==> config.mk <==
export PLATFORM = asap7
export DESIGN_NAME = downsizing_flat
export DESIGN_NICKNAME = d
export VERILOG_FILES = /design/src/rtl/downsizing_if.sv /design/src/rtl/downsizing.sv /design/src/flat_wrapper.sv
export SDC_FILE = /design/constraint.sdc
export NUM_CORES = 1
export LEC_CHECK = 0
export ABC_AREA = 1
export BUFFER_PORTS_ARGS = -buffer_cell BUFx2_ASAP7_75t_R
export CORE_MARGIN = 0.5
export CORE_UTILIZATION = 52
export CORNER = WC
export CTS_CLUSTER_SIZE = 24
export DETAILED_ROUTE_END_ITERATION = 8
export PLACE_DENSITY = 0.76
export SETUP_SLACK_MARGIN = 10.0
export SYNTH_ARGS = -nofsm -noshare
export SYNTH_HDL_FRONTEND = slang
export SYNTH_SLANG_ARGS = --single-unit
==> constraint.sdc <==
# times in ps, capacitances in fF
create_clock -name aclk -period 330 [get_ports aclk]
set_input_delay 33 -clock aclk [delete_from_list [all_inputs] [get_ports aclk]]
set_output_delay 33 -clock aclk [all_outputs]
set_load 5 [all_outputs]
==> src/rtl/downsizing_if.sv <==
// AXI-Stream link used on both sides of the width halver.
// thalf only carries meaning on the wide side; it is tied low on the narrow side.
interface downsizing_if #(
    parameter int unsigned DW = 80
);
    logic [DW-1:0] tdata;
    logic          tvalid;
    logic          tready;
    logic          tlast;
    logic          thalf;

    modport master (
        output tdata,
        output tvalid,
        output tlast,
        output thalf,
        input  tready
    );

    modport slave (
        input  tdata,
        input  tvalid,
        input  tlast,
        input  thalf,
        output tready
    );
endinterface

==> src/rtl/downsizing.sv <==
// AXI-Stream width halver: each 2*W-bit beat leaves as its upper half, then its lower half.
// A wide beat flagged thalf emits only the upper half.
module downsizing #(
    parameter int unsigned W = 40
) (
    input  logic         aclk,
    input  logic         aresetn,
    downsizing_if.slave  in_bus,
    downsizing_if.master out_bus
);
    typedef enum logic [1:0] {
        EMPTY,
        HIGH,
        LOW
    } state_t;

    state_t         state;
    state_t         state_nxt;
    logic [2*W-1:0] data_q;
    logic           half_q;
    logic           last_q;
    logic           rst_done_q;

    logic           in_ready;
    logic           out_valid;
    logic [W-1:0]   out_data;
    logic           out_last;
    logic           load;

    always_ff @(posedge aclk or negedge aresetn) begin
        if (!aresetn) begin
            state      <= EMPTY;
            data_q     <= '0;
            half_q     <= 1'b0;
            last_q     <= 1'b0;
            rst_done_q <= 1'b0;
        end else begin
            state      <= state_nxt;
            rst_done_q <= 1'b1;
            if (load) begin
                data_q <= in_bus.tdata;
                half_q <= in_bus.thalf;
                last_q <= in_bus.tlast;
            end
        end
    end

    // The final narrow beat of a word may be replaced by the next word on the same edge.
    always_comb begin
        in_ready  = 1'b0;
        out_valid = 1'b0;
        out_data  = '0;
        out_last  = 1'b0;
        state_nxt = state;
        case (state)
            EMPTY: begin
                in_ready = rst_done_q;
                if (in_bus.tvalid && in_ready) state_nxt = HIGH;
            end
            HIGH: begin
                out_valid = 1'b1;
                out_data  = data_q[2*W-1:W];
                out_last  = last_q & half_q;
                in_ready  = half_q & out_bus.tready;
                if (out_bus.tready) begin
                    if (!half_q)            state_nxt = LOW;
                    else if (in_bus.tvalid) state_nxt = HIGH;
                    else                    state_nxt = EMPTY;
                end
            end
            LOW: begin
                out_valid = 1'b1;
                out_data  = data_q[W-1:0];
                out_last  = last_q;
                in_ready  = out_bus.tready;
                if (out_bus.tready) state_nxt = in_bus.tvalid ? HIGH : EMPTY;
            end
            default: state_nxt = EMPTY;
        endcase
        load = in_bus.tvalid & in_ready;
    end

    assign in_bus.tready  = in_ready;
    assign out_bus.tvalid = out_valid;
    assign out_bus.tdata  = out_data;
    assign out_bus.tlast  = out_last;
    assign out_bus.thalf  = 1'b0;

    a_out_stable: assert property (@(posedge aclk) disable iff (!aresetn)
        out_bus.tvalid && !out_bus.tready |=> out_bus.tvalid && $stable(out_bus.tdata) && $stable(out_bus.tlast));

    a_valid_known: assert property (@(posedge aclk) disable iff (!aresetn)
        !$isunknown(out_bus.tvalid));
endmodule

==> src/flat_wrapper.sv <==
// flat-port wrapper written by rule: the top's interface ports become plain ports
module downsizing_flat 
#(
    parameter int unsigned W = 40
)
  (aclk, aresetn, in_bus_tdata, in_bus_tvalid, in_bus_tlast, in_bus_thalf, in_bus_tready, out_bus_tdata, out_bus_tvalid, out_bus_tlast, out_bus_thalf, out_bus_tready);
  downsizing_if #(.DW(2*W)) in_bus_i ();
  downsizing_if #(.DW(W)) out_bus_i ();
  input  logic aclk;
  input  logic aresetn;
  input wire logic [$bits(in_bus_i.tdata)-1:0] in_bus_tdata;
  input wire logic [$bits(in_bus_i.tvalid)-1:0] in_bus_tvalid;
  input wire logic [$bits(in_bus_i.tlast)-1:0] in_bus_tlast;
  input wire logic [$bits(in_bus_i.thalf)-1:0] in_bus_thalf;
  output wire logic [$bits(in_bus_i.tready)-1:0] in_bus_tready;
  output wire logic [$bits(out_bus_i.tdata)-1:0] out_bus_tdata;
  output wire logic [$bits(out_bus_i.tvalid)-1:0] out_bus_tvalid;
  output wire logic [$bits(out_bus_i.tlast)-1:0] out_bus_tlast;
  output wire logic [$bits(out_bus_i.thalf)-1:0] out_bus_thalf;
  input wire logic [$bits(out_bus_i.tready)-1:0] out_bus_tready;
  assign in_bus_i.tdata = in_bus_tdata;
  assign in_bus_i.tvalid = in_bus_tvalid;
  assign in_bus_i.tlast = in_bus_tlast;
  assign in_bus_i.thalf = in_bus_thalf;
  assign in_bus_tready = in_bus_i.tready;
  assign out_bus_tdata = out_bus_i.tdata;
  assign out_bus_tvalid = out_bus_i.tvalid;
  assign out_bus_tlast = out_bus_i.tlast;
  assign out_bus_thalf = out_bus_i.thalf;
  assign out_bus_i.tready = out_bus_tready;
  downsizing #(.W(W)) u_core (.aclk(aclk), .aresetn(aresetn), .in_bus(in_bus_i), .out_bus(out_bus_i));
endmodule
# Word level (Yosys, flattened, before mapping)
# Cells that the tools add are included.
# W data, S select, Z words.
[op_classes]
eq_ne = 5
n_mux = 10
n_bitwise = 3
n_reduce_logical = 4
[ops]
columns = ["op", "n"]
rows = [
  ["$pmux W40 S2", 1],
  ["$mux W2", 4],
  ["$pmux W2 S3", 1],
  ["$ne A2 B2 Y1 const B", 2],
  ["$and A1 B1 Y1", 3],
  ["$pmux W1 S3", 1],
  ["$reduce_and A3 Y1", 1],
  ["$eq A2 B1 Y1 const B", 1],
  ["$eq A2 B2 Y1 const B", 1],
  ["$logic_not A2 Y1", 1],
  ["$mux W1", 2],
  ["$ne A2 B1 Y1 const B", 1],
  ["$pmux W1 S2", 1],
  ["$reduce_or A2 Y1", 1],
  ["$logic_and A1 B1 Y1", 1],
]
[word_totals]
regBits = 85
in_bits = 86
output_inout_bits = 44
elab_cells = 27

# Logic depth before layout (Yosys ltp)
# Gate-level depths: netlist of the first run.
[depth]
ltp_word = 4
mapped_depth = 8
depth_no_buf = 6

# Worst setup path after synthesis of the first run
# No wires, ideal clock.
[synth_timing]
path_type = "register to register"
startpoint = "register u_core.state[1]"
endpoint = "register u_core.data_q[47]"
setup_ps = 35.6
t_arrival_ps = 329.4
required_time_ps = 294.4
path_slack_ps = -35.0
path_stages_with_launch = 8
path_cell_list = "DFFASRHQNx1 > BUFx6f > XOR2x2 > AOI21x1 > BUFx12f > BUFx12f > OAI21x1 > NAND2x2"
[synth_between]
elab_chain_cells = 3
word_cells_on_any_way = 5
cone_classes = "2 x eq/ne; 1 x mux; 1 x bitwise; 1 x reduce/logical"
[synth_rtl]
columns = ["item", "line_no", "source"]
rows = [
  ["start, declared", "downsizing.sv:17", "state_t state;"],
  ["start signal, assigned", "downsizing.sv:38", "state <= state_nxt;"],
  ["$eq A2 B2 Y1, or another cell as far along", "downsizing.sv:55", "case (state)"],
  ["$pmux W1 S3 *", "downsizing.sv:55", ""],
  ["$and A1 B1 Y1 *", "downsizing.sv:80", "load = in_bus.tvalid & in_ready;"],
  ["end signal, assigned", "downsizing.sv:41", "data_q <= in_bus.tdata;"],
  ["end, declared", "downsizing.sv:19", "logic [2*W-1:0] data_q;"],
]
# Mark *: on every way between the ends. The rest lies on a longest branch, timed or not.
# A chain may end at the register's enable or synchronous reset.

# Final worst setup path of the first run
[layout_timing]
startpoint = "register u_core.state[0]"
endpoint = "output port out_bus_tdata[9]"
[layout_between]
elab_chain_cells = 2
word_cells_on_any_way = 3
cone_classes = "2 x eq/ne; 1 x mux"
[layout_rtl]
columns = ["item", "line_no", "source"]
rows = [
  ["$eq A2 B2 Y1 / $eq A2 B1 Y1 (equally long branches)", "downsizing.sv:55", ""],
  ["$pmux W40 S2 *", "downsizing.sv:55", ""],
  ["end, declared", "flat_wrapper.sv:16", "output wire logic [$bits(out_bus_i.tdata)-1:0] out_bus_tdata;"],
]
# Marks and branches as above.

==> results of run 1 <==
==> metrics by stage <==
| stage | hold WS [ps] | std cells | worst slack (ps) | instance area (um^2) |
|---|---|---|---|---|
| 6_report | 5.16 | 1050 | -112 | 132 |
| 2_1_floorplan | 4.75 | 608 | -34.6 | 99.0 |
| 3_5_place_dp | 68.0 | 839 | -48.2 | 108 |
| 3_3_place_gp | 66.9 | 839 | -39.6 | 108 |
| 5_1_grt | 0.0754 | 1050 | -126 | 132 |
| 4_1_cts | 0.0714 | 1020 | -113 | 126 |
==> layer usage <==
layer / GRT usage (%) / routed length, um / vias up
M7: 0 / 0 / -
M6: 0 / 0 / 0
M5: 3.46 / 77 / 0
M4: 2.63 / 181 / 96
M3: 25.0 / 1090 / 421
M2: 23.8 / 609 / 3561
M1: - / - / 2395
==> placed cells by master, fill, tap and decap left out, types with 2 or more instances in the layout <==
master	instances
BUFx3_ASAP7_75t_R	7
AO22x2_ASAP7_75t_R	40
BUFx4f_ASAP7_75t_R	3
BUFx12f_ASAP7_75t_R	18
AND3x1_ASAP7_75t_R	2
NAND3x2_ASAP7_75t_R	59
OAI21x1_ASAP7_75t_R	84
NAND2x2_ASAP7_75t_R	80
BUFx10_ASAP7_75t_R	4
DFFASRHQNx1_ASAP7_75t_R	85
BUFx2_ASAP7_75t_R	269
NAND3x1_ASAP7_75t_R	24
TIEHIx1_ASAP7_75t_R	86
BUFx4_ASAP7_75t_R	11
BUFx8_ASAP7_75t_R	2
NAND2x1_ASAP7_75t_R	3
BUFx6f_ASAP7_75t_R	76
INVx1_ASAP7_75t_R	84
==> power groups by stage <==
stage,Sequential [uW],Combinational [uW],Clock (uW)
after floorplan,437,994,0
after CTS,435,1310,170
after global routing,440,1500,177
final,435,1440,169
after detailed placement,442,1110,0
after global placement,439,1090,0
==> sequential cells by signal, indices dropped and copies added (netlist names) <==
name and count:
u_core.half_q 1, u_core.state 2, u_core.last_q 1, u_core.rst_done_q 1, u_core.data_q 80
==> critical path, stage by stage, from the launching register on <==
cell                     delay, ps
DFFASRHQNx1_ASAP7_75t_R        101
BUFx6f_ASAP7_75t_R              42
INVx5_ASAP7_75t_R               15
NOR2x2_ASAP7_75t_R              34
BUFx6f_ASAP7_75t_R              44
AO22x2_ASAP7_75t_R              44
BUFx6f_ASAP7_75t_R              31
==> area by class of cell <==
type / instances / area, um^2 / share of cell area, %
clock buffer: 15 / 1.98 / 1.51
clock inverter: 1 / 0.0729 / 0.0554
inverter: 87 / 3.98 / 3.02
multi-input combinational: 301 / 50.0 / 37.9
sequential: 85 / 32.2 / 24.5
tap: 98 / 2.86 / 2.17
tie: 87 / 3.81 / 2.89
timing repair buffer: 376 / 36.8 / 27.9
==> logic make-up after synthesis <==
kind of cell	Yosys count	synth area share, %
compound gates	128	16.3
other cells	2	0.0918
simple gates	171	35.1
flops	85	33.8
buf+inv	135	14.4
xor+xnor	2	0.352
==> Yosys cell counts, drive strengths merged <==
cell type / number / area (um^2)
OAI21: 84 / 9.80
AO21: 1 / 0.0875
AND2: 1 / 0.0875
BUF: 48 / 9.84
AOI21: 1 / 0.117
XOR2: 1 / 0.160
XNOR2: 1 / 0.175
INV: 87 / 3.88
NAND2: 83 / 11.9
DFFASRHQN: 85 / 32.2
AND3: 2 / 0.175
NOR2: 2 / 0.175
TIEHI: 1 / 0.0437
TIELO: 1 / 0.0437
NAND3: 83 / 21.1
AO22: 41 / 5.38
OA211: 1 / 0.117
==> repair_timing <==
item,4_1_cts,5_1_grt
endpoints found under the setup margin,125,126
cloned,9,4
setup buffers,8,13
hold buffers,148,14
resized for setup,109,131
pin swaps,54,71
hold endpoints to repair,114,14
==> how the worst max path moves through the flow <==
stage               startpoint           endpoint  cells past startpoint
2_1_floorplan  u_core.state[1]  u_core.data_q[47]                      7
3_3_place_gp   u_core.state[1]  u_core.data_q[32]                      7
3_5_place_dp   u_core.state[1]  u_core.data_q[32]                      7
4_1_cts        u_core.state[0]  out_bus_tdata[26]                      6
5_1_grt        u_core.state[0]  out_bus_tdata[12]                      6
6_report       u_core.state[0]   out_bus_tdata[9]                      6
==> run_results.csv, run 1 <==
group,metric,value,unit
power,power.net_switching,898,uW
synth,syn_warnings,1,
timing,skew,5.61,ps
hold_path,hold_end,"u_core.data_q[77]",
global_routing,grt_pass1_wl,3060,um
clock_tree,htree_levels,3,
floorplanning,fp_rows,49,
cells_and_area,fin_util,74.0,%
clock_tree,clock_insertion_delay_at_the_later_pin_of_the_skew_report,93,ps
global_routing,grt_max_degree,31,
global_routing,grt_overflow,0,
global_routing,first_global_vias,6404,
route,detail-route-antenna-nets,0,
floorplanning,ioPinCount,130,
route,initialDrtViolationCount,136,
global_routing,track_usage,11.3,%
cells_and_area,share_of_final_layout_standard_cells_stronger_than_drive_strength_1,60.7,%
timing,rsz0062_at_grt,"true",
clock_tree,cts.root.buffer_cell,"BUFx4_ASAP7_75t_R",
setup_path,regToRegEndpoint,"u_core.data_q[77]",
route,detail_route.wl_per_cell,1.87,um
route,wirelength,1960,um
timing,total_of_endpoints_with_negative_setup_slack_in_the_final_report,126,
setup_path,cp-end-kind,"output pin",
floorplanning,die_w,14.5,um
timing,time_the_worst_path_needs_with_i_o_delays_and_setup,442,ps
power,power.ir.vdd_worst,4.97,mV
synth,synth.avg_cell_area,0.182,um^2
power,internal_cell_power,1150,uW
timing,timing.slew.headroom,33.7,%
clock_tree,clock_tree.buffer_depth,2,
power,power.combinational.fraction,70.5,%
route,vias_post_dr,6473,
timing,timing.setup.tns,-11689,ps
cells_and_area,antenna_cells,0,
floorplanning,start_util,53.6,%
synth,yosysUniqueCellTypes,27,
clock_tree,clk_pin_slew_worst_paths,37,ps
power,power.share.clock,8.3,%
setup_path,timing.critical_path.from_type,"register",
synth,synth-seq-area-share,33.8,%
timing,final_critical_path_setup_slack,-112,ps
route,drc_errors,0,
power,cellPowerDensity,15600,mW/mm^2
run_status,failing_checks,"negative setup slack",
power,design_power_total,2050,uW
cells_and_area,areaGrowthSynthToFinish,38.2,%
run_status,status,"finished with violations",
route,viasPerCell,6.16,
clock_tree,tritoncts,"built",
hold_path,hold_depth,4,
timing,hold_viol,0,
floorplanning,die_height,14.5,um
place,finalWeightedCongestion,0.560,
hold_path,hp-class,"in2reg",
timing,max_slew_violation_count,0,
clock_tree,cts.sinks,85,
setup_path,reg2reg_from,"u_core.state[1]",
place,place_hpwl,1230,um
cells_and_area,nets,1033,
route,drt_first_pass_iters,3,
timing,fmax,2.26,GHz
cells_and_area,num-fill-cells,678,
floorplanning,die_area,211,um^2
floorplanning,placeableCoreArea,178,um^2
setup_path,critical_path_peak_fanout,7,
synth,netlist_area,95.3,um^2
setup_path,required,297,ps
synth,synthCells,523,
run,cap_violations,0,
timing,timing_worst_slew_pin_value,212,ps
timing,min_period_over_period,134,%
power,swShare,43.9,%
setup_path,timing.reg2reg.worst_path_depth,9,
power,power_leakage,1.41,uW
setup_path,reg2reg_setup_slack,-95,ps
hold_path,min-delay-start,"in_bus_tdata[77]",
power,pwr-share-seq,21.2,%
clock_tree,cts_inserted_buffers,9,
synth,synth.ff_latch_count,85,
place,place.port_buffers,128,
setup_path,criticalPathCategory,"reg2out",
setup_path,worstPathArrival,409,ps
No activity file was read; power rests on OpenSTA's default activity.
==> run 2: changes to the inputs <==
--- a/config.mk
+++ b/config.mk
@@ -12,6 +12,7 @@
 export CORNER = WC
 export CTS_CLUSTER_SIZE = 24
 export DETAILED_ROUTE_END_ITERATION = 8
+export MAX_ROUTING_LAYER = M5
 export PLACE_DENSITY = 0.76
 export SETUP_SLACK_MARGIN = 10.0
 export SYNTH_ARGS = -nofsm -noshare
==> run_results.csv, run 2 (same netlist as run 1, synthesis figures left out) <==
group,metric,value,unit
place,place_hpwl,1240,um
cells_and_area,num-fill-cells,714,
setup_path,required,398,ps
route,vias_post_dr,6502,
route,initialDrtViolationCount,115,
route,viasPerCell,6.21,
timing,timing_worst_slew_pin_value,224,ps
floorplanning,fp_rows,49,
route,drt-m2-wl,647,um
cells_and_area,fin_util,74.5,%
timing,min_period_over_period,133,%
clock_tree,tritoncts,"built",
timing,time_the_worst_path_needs_with_i_o_delays_and_setup,439,ps
cells_and_area,mostFrequentLayoutCells,"BUFx2_ASAP7_75t_R (265), TIEHIx1_ASAP7_75t_R (86), DFFASRHQNx1_ASAP7_75t_R (85)",
setup_path,timing.critical_path.from_type,"register",
run,cap_violations,0,
timing,fmax,2.28,GHz
floorplanning,die_height,14.5,um
route,routed_length_on_m3,1090,um
timing,skew,5.07,ps
route,detail-route-antenna-nets,0,
global_routing,grt_max_degree,32,
place,dp_worst_setup_slack,-49.4,ps
route,detail_route.wl_per_cell,1.90,um
setup_path,cp-end-kind,"register",
hold_path,hp-class,"in2reg",
timing,max_slew_violation_count,0,
clock_tree,cts.root.buffer_cell,"BUFx4_ASAP7_75t_R",
cells_and_area,most_flops_register,"u_core.data_q",
global_routing,first_global_vias,6520,
timing,rsz0062_at_grt,"true",
global_routing,grt_overflow,0,
route,wirelength,1990,um
timing,hold_viol,0,
cells_and_area,layout_commonest_cell,"BUFx2_ASAP7_75t_R",
timing,final_critical_path_setup_slack,-109,ps
route,drt_first_pass_iters,2,
setup_path,timing.reg2reg.worst_path_depth,10,
cells_and_area,areaGrowthSynthToFinish,39.1,%
setup_path,worstPathArrival,507,ps
cells_and_area,antenna_cells,0,
clock_tree,clock_insertion_delay_at_the_later_pin_of_the_skew_report,92,ps
cells_and_area,nets,1031,
global_routing,track_usage,15.5,%
floorplanning,die_area,211,um^2
clock_tree,clk_pin_slew_worst_paths,36,ps
route,drc_errors,0,
floorplanning,placeableCoreArea,178,um^2
cells_and_area,layout_top_registers,"u_core.data_q: 80 flops, u_core.state: 2 flops",
cells_and_area,largest_register_ffs,80,
power,cellPowerDensity,15500,mW/mm^2
timing,timing.slew.headroom,30.0,%
clock_tree,clock_tree.buffer_depth,2,
run_status,status,"finished with violations",
run_status,failing_checks,"negative setup slack",
clock_tree,cts.sinks,85,
hold_path,hold_depth,4,
setup_path,critical_path_peak_fanout,8,
global_routing,grt_pass1_wl,3190,um
floorplanning,start_util,53.6,%
cells_and_area,share_of_final_layout_standard_cells_stronger_than_drive_strength_1,61.6,%
place,finalWeightedCongestion,0.615,
timing,holdWs,7.28,ps
place,place.port_buffers,128,
route,wl_m4,174,um
clock_tree,htree_levels,3,
clock_tree,cts_inserted_buffers,9,
power,power.ir.vdd_worst,5.65,mV
floorplanning,die_w,14.5,um
floorplanning,ioPinCount,130,
power,power_leakage,1.41,uW
timing,total_of_endpoints_with_negative_setup_slack_in_the_final_report,126,
setup_path,criticalPathCategory,"reg2reg",
-- run 2: cell types whose count changed in the layout (fill, tap and decap cells not counted), moves of 2 or more --
cell                 previous run  this run
BUFx2_ASAP7_75t_R             269       265
BUFx3_ASAP7_75t_R               7        13
BUFx4f_ASAP7_75t_R              3         1
BUFx8_ASAP7_75t_R               2         4
NAND3x1_ASAP7_75t_R            24        14
NAND3x2_ASAP7_75t_R            59        69
-- run 2: report_power, final --
group | switching (uW) | internal [uW]
logic | 791 | 674
clock network | 77.8 | 76.7
registers | 34.5 | 400
-- run 2: worst paths after layout --
kind	startpoint	slack, ps	end
max in group asynchronous	aresetn	206	u_core.data_q[40]
worst max-delay path	u_core.state[0]	-109	u_core.data_q[68]
min in group asynchronous	aresetn	18	u_core.data_q[28]
worst max register to register	u_core.state[0]	-109	u_core.data_q[68]
worst min register to register	u_core.data_q[10]	95	u_core.data_q[10]
worst min-delay path	in_bus_tdata[59]	7	u_core.data_q[59]
-- run 2: critical path: stages, from the launching register on --
cell and delay [ps]:
DFFASRHQNx1_ASAP7_75t_R 97, BUFx6f_ASAP7_75t_R 41, BUFx6f_ASAP7_75t_R 29, OAI21x1_ASAP7_75t_R 26
BUFx2_ASAP7_75t_R 34, INVx1_ASAP7_75t_R 13, AOI21x1_ASAP7_75t_R 33, BUFx3_ASAP7_75t_R 48
BUFx6f_ASAP7_75t_R 39, OAI21x1_ASAP7_75t_R 25, NAND2x2_ASAP7_75t_R 24
-- run 2: repair_timing --
item	4_1_cts	5_1_grt
pin swaps	28	18
hold endpoints to repair	115	19
setup buffers	11	6
gates cloned	11	0
setup endpoints to repair	125	126
gates resized for setup	244	14
hold buffers	147	19
-- run 2: per-layer routing --
metal | part of all wire, % | global-route usage, % | up-vias
M7 | 0 | - | -
M6 | 0 | - | 0
M5 | 3.9 | 3.38 | 0
M4 | 8.7 | 3.25 | 98
M3 | 55 | 25.7 | 390
M2 | 32 | 25.6 | 3628
M1 | - | - | 2386
-- run 2: stage by stage --
step           total power (uW)  area [um^2]  instances  setup TNS (ps)
2_1_floorplan              1430         99.0        608           -2745
5_1_grt                    2120          133       1047          -13874
6_report                   2060          133       1047          -12261
3_3_place_gp               1530          108        839           -3432
4_1_cts                    2020          130       1023          -10290
3_5_place_dp               1550          108        839           -4217
-- run 2: layout make-up --
type,count,area (um^2),share of cell area (%)
clock buffers,15,1.79,1.35
inverters,87,3.98,3.00
multi-input cells,301,51.3,38.7
flip-flops and latches,85,32.2,24.3
well taps,98,2.86,2.16
tie cells,87,3.81,2.87
repair buffers,374,36.6,27.6
==> run 3: changes to the inputs <==
--- a/config.mk
+++ b/config.mk
@@ -14,6 +14,7 @@
 export DETAILED_ROUTE_END_ITERATION = 8
 export MAX_ROUTING_LAYER = M5
 export PLACE_DENSITY = 0.76
+export REMOVE_ABC_BUFFERS = 1
 export SETUP_SLACK_MARGIN = 10.0
 export SYNTH_ARGS = -nofsm -noshare
 export SYNTH_HDL_FRONTEND = slang
==> run_results.csv, run 3 (same netlist as run 1, synthesis figures left out) <==
group,metric,value,unit
place,place_hpwl,1220,um
route,wirelength,2120,um
route,drt_first_pass_iters,3,
power,internal_cell_power,1200,uW
timing,min_period_over_period,135,%
setup_path,required,297,ps
global_routing,grt_pass1_wl,3330,um
global_routing,use_m2,27.4,%
clock_tree,clk_pin_slew_worst_paths,39,ps
place,finalWeightedCongestion,0.614,
timing,total_of_endpoints_with_negative_setup_slack_in_the_final_report,126,
timing,timing_worst_slew_pin_value,253,ps
cells_and_area,finalInstanceArea,135,um^2
global_routing,grtUsagem3,27.2,%
timing,final_critical_path_setup_slack,-116,ps
setup_path,timing.critical_path.from_type,"register",
cells_and_area,nets,1044,
cells_and_area,largest_register_ffs,80,
clock_tree,htree_levels,3,
clock_tree,clock_insertion_delay_at_the_later_pin_of_the_skew_report,94,ps
place,placement.cell_area,108,um^2
global_routing,grt-busiest-layer,"M2",
setup_path,reg2reg_setup_slack,-111,ps
floorplanning,ioPinCount,130,
clock_tree,cts.root.buffer_cell,"BUFx4_ASAP7_75t_R",
power,cellPowerDensity,15900,mW/mm^2
setup_path,critical_path_peak_fanout,6,
setup_path,criticalPathCategory,"reg2out",
run_status,status,"finished with violations",
timing,time_the_worst_path_needs_with_i_o_delays_and_setup,446,ps
power,design_power_total,2130,uW
global_routing,grt_overflow,0,
timing,rsz0062_at_grt,"true",
floorplanning,die_area,211,um^2
cells_and_area,most_flops_register,"u_core.data_q",
power,power.share.clock,7.2,%
cells_and_area,mostFrequentLayoutCells,"BUFx2_ASAP7_75t_R (269), TIEHIx1_ASAP7_75t_R (86), DFFASRHQNx1_ASAP7_75t_R (85)",
floorplanning,fp_rows,49,
cells_and_area,layout_top_registers,"u_core.data_q: 80 flops, u_core.state: 2 flops",
global_routing,first_global_vias,6600,
power,power.net_switching,931,uW
power,swShare,43.7,%
global_routing,grt_max_degree,36,
floorplanning,die_height,14.5,um
global_routing,track_usage,16.2,%
clock_tree,clock_tree.buffer_depth,2,
floorplanning,placeableCoreArea,178,um^2
timing,fmax,2.24,GHz
timing,hold_viol,0,
run,cap_violations,0,
route,detail_route.wl_per_cell,1.99,um
setup_path,cp-end-kind,"output pin",
timing,skew,6.01,ps
setup_path,worstPathArrival,413,ps
floorplanning,die_w,14.5,um
route,drc_errors,0,
power,power.ir.vdd_worst,5.60,mV
power,power_leakage,1.44,uW
power,pwr-share-seq,20.4,%
route,vias_post_dr,6562,
place,place.port_buffers,128,
cells_and_area,layout_commonest_cell,"BUFx2_ASAP7_75t_R",
cells_and_area,share_of_final_layout_standard_cells_stronger_than_drive_strength_1,60.5,%
route,viasPerCell,6.18,
run_status,failing_checks,"negative setup slack",
hold_path,hp-class,"in2reg",
clock_tree,tritoncts,"built",
cells_and_area,antenna_cells,0,
floorplanning,start_util,53.6,%
clock_tree,cts.sinks,85,
power,power.combinational.fraction,72.4,%
route,detail-route-antenna-nets,0,
global_routing,globalRoutem4Util,2.61,%
clock_tree,cts_inserted_buffers,9,
route,initialDrtViolationCount,107,
timing,timing.slew.headroom,20.8,%
cells_and_area,areaGrowthSynthToFinish,41.2,%
timing,max_slew_violation_count,0,
==> run 3: cell type report <==
| class | instances | area (um^2) |
|---|---|---|
| multi-input cells | 301 | 50.3 |
| fillers | 671 | 43.4 |
| repair buffers | 387 | 39.6 |
| flip-flops and latches | 85 | 32.2 |
| inverters | 87 | 3.97 |
| tie cells | 87 | 3.81 |
| well taps | 98 | 2.86 |
| clock buffers | 14 | 1.62 |
| clock inverters | 2 | 0.175 |
==> run 3: critical path, stage by stage, from the launching register on <==
cell and delay (ps):
DFFASRHQNx1_ASAP7_75t_R 99, BUFx3_ASAP7_75t_R 44, BUFx6f_ASAP7_75t_R 31, OAI21x1_ASAP7_75t_R 26
OAI21x1_ASAP7_75t_R 27, BUFx6f_ASAP7_75t_R 35, BUFx12f_ASAP7_75t_R 27, BUFx12f_ASAP7_75t_R 26
==> run 3: final timing paths <==
| check | from | endpoint | cells past startpoint |
|---|---|---|---|
| min in group asynchronous | aresetn | u_core.data_q[61] | 4 |
| min reg2reg | u_core.data_q[13] | u_core.data_q[13] | 3 |
| max in group asynchronous | aresetn | u_core.data_q[54] | 4 |
| min | in_bus_thalf | u_core.half_q | 4 |
| max | u_core.state[0] | in_bus_tready | 7 |
| max reg2reg | u_core.state[1] | u_core.data_q[49] | 11 |
==> run 3: repair_timing <==
action / 4_1_cts / 5_1_grt
gates resized for setup: 197 / 88
cloned: 10 / 1
endpoints found under the setup margin: 126 / 126
pin swaps: 98 / 43
hold buffers: 158 / 9
hold endpoints to repair: 119 / 9
setup buffers: 18 / 16
==> run 3: power groups by stage <==
stage | registers, uW | clock network (uW) | logic (uW)
5_1_grt | 440 | 162 | 1600
3_3_place_gp | 440 | 0 | 1100
2_1_floorplan | 393 | 0 | 596
6_report | 435 | 154 | 1540
3_5_place_dp | 441 | 0 | 1120
4_1_cts | 434 | 154 | 1460
==> run 3: metrics by stage <==
step / std cells / hold WS [ps] / setup slack (ps) / utilization, % / TNS [ps]
floorplan: 560 / 4.75 / -1265 / - / -105535
global placement: 844 / 70.1 / -39.4 / 60.9 / -3791
detailed placement: 844 / 69.4 / -48.2 / 60.9 / -4321
CTS: 1046 / 0.187 / -115 / 73.9 / -11584
global route: 1061 / 1.69 / -127 / 75.6 / -13667
finish: 1061 / 7.04 / -116 / 75.6 / -12464
==> run 3: metal layers <==
layer	vias up	routed length [um]
M1	2419	-
M2	3646	705
M3	426	1150
M4	71	196
M5	0	63
M6	0	0
M7	-	0
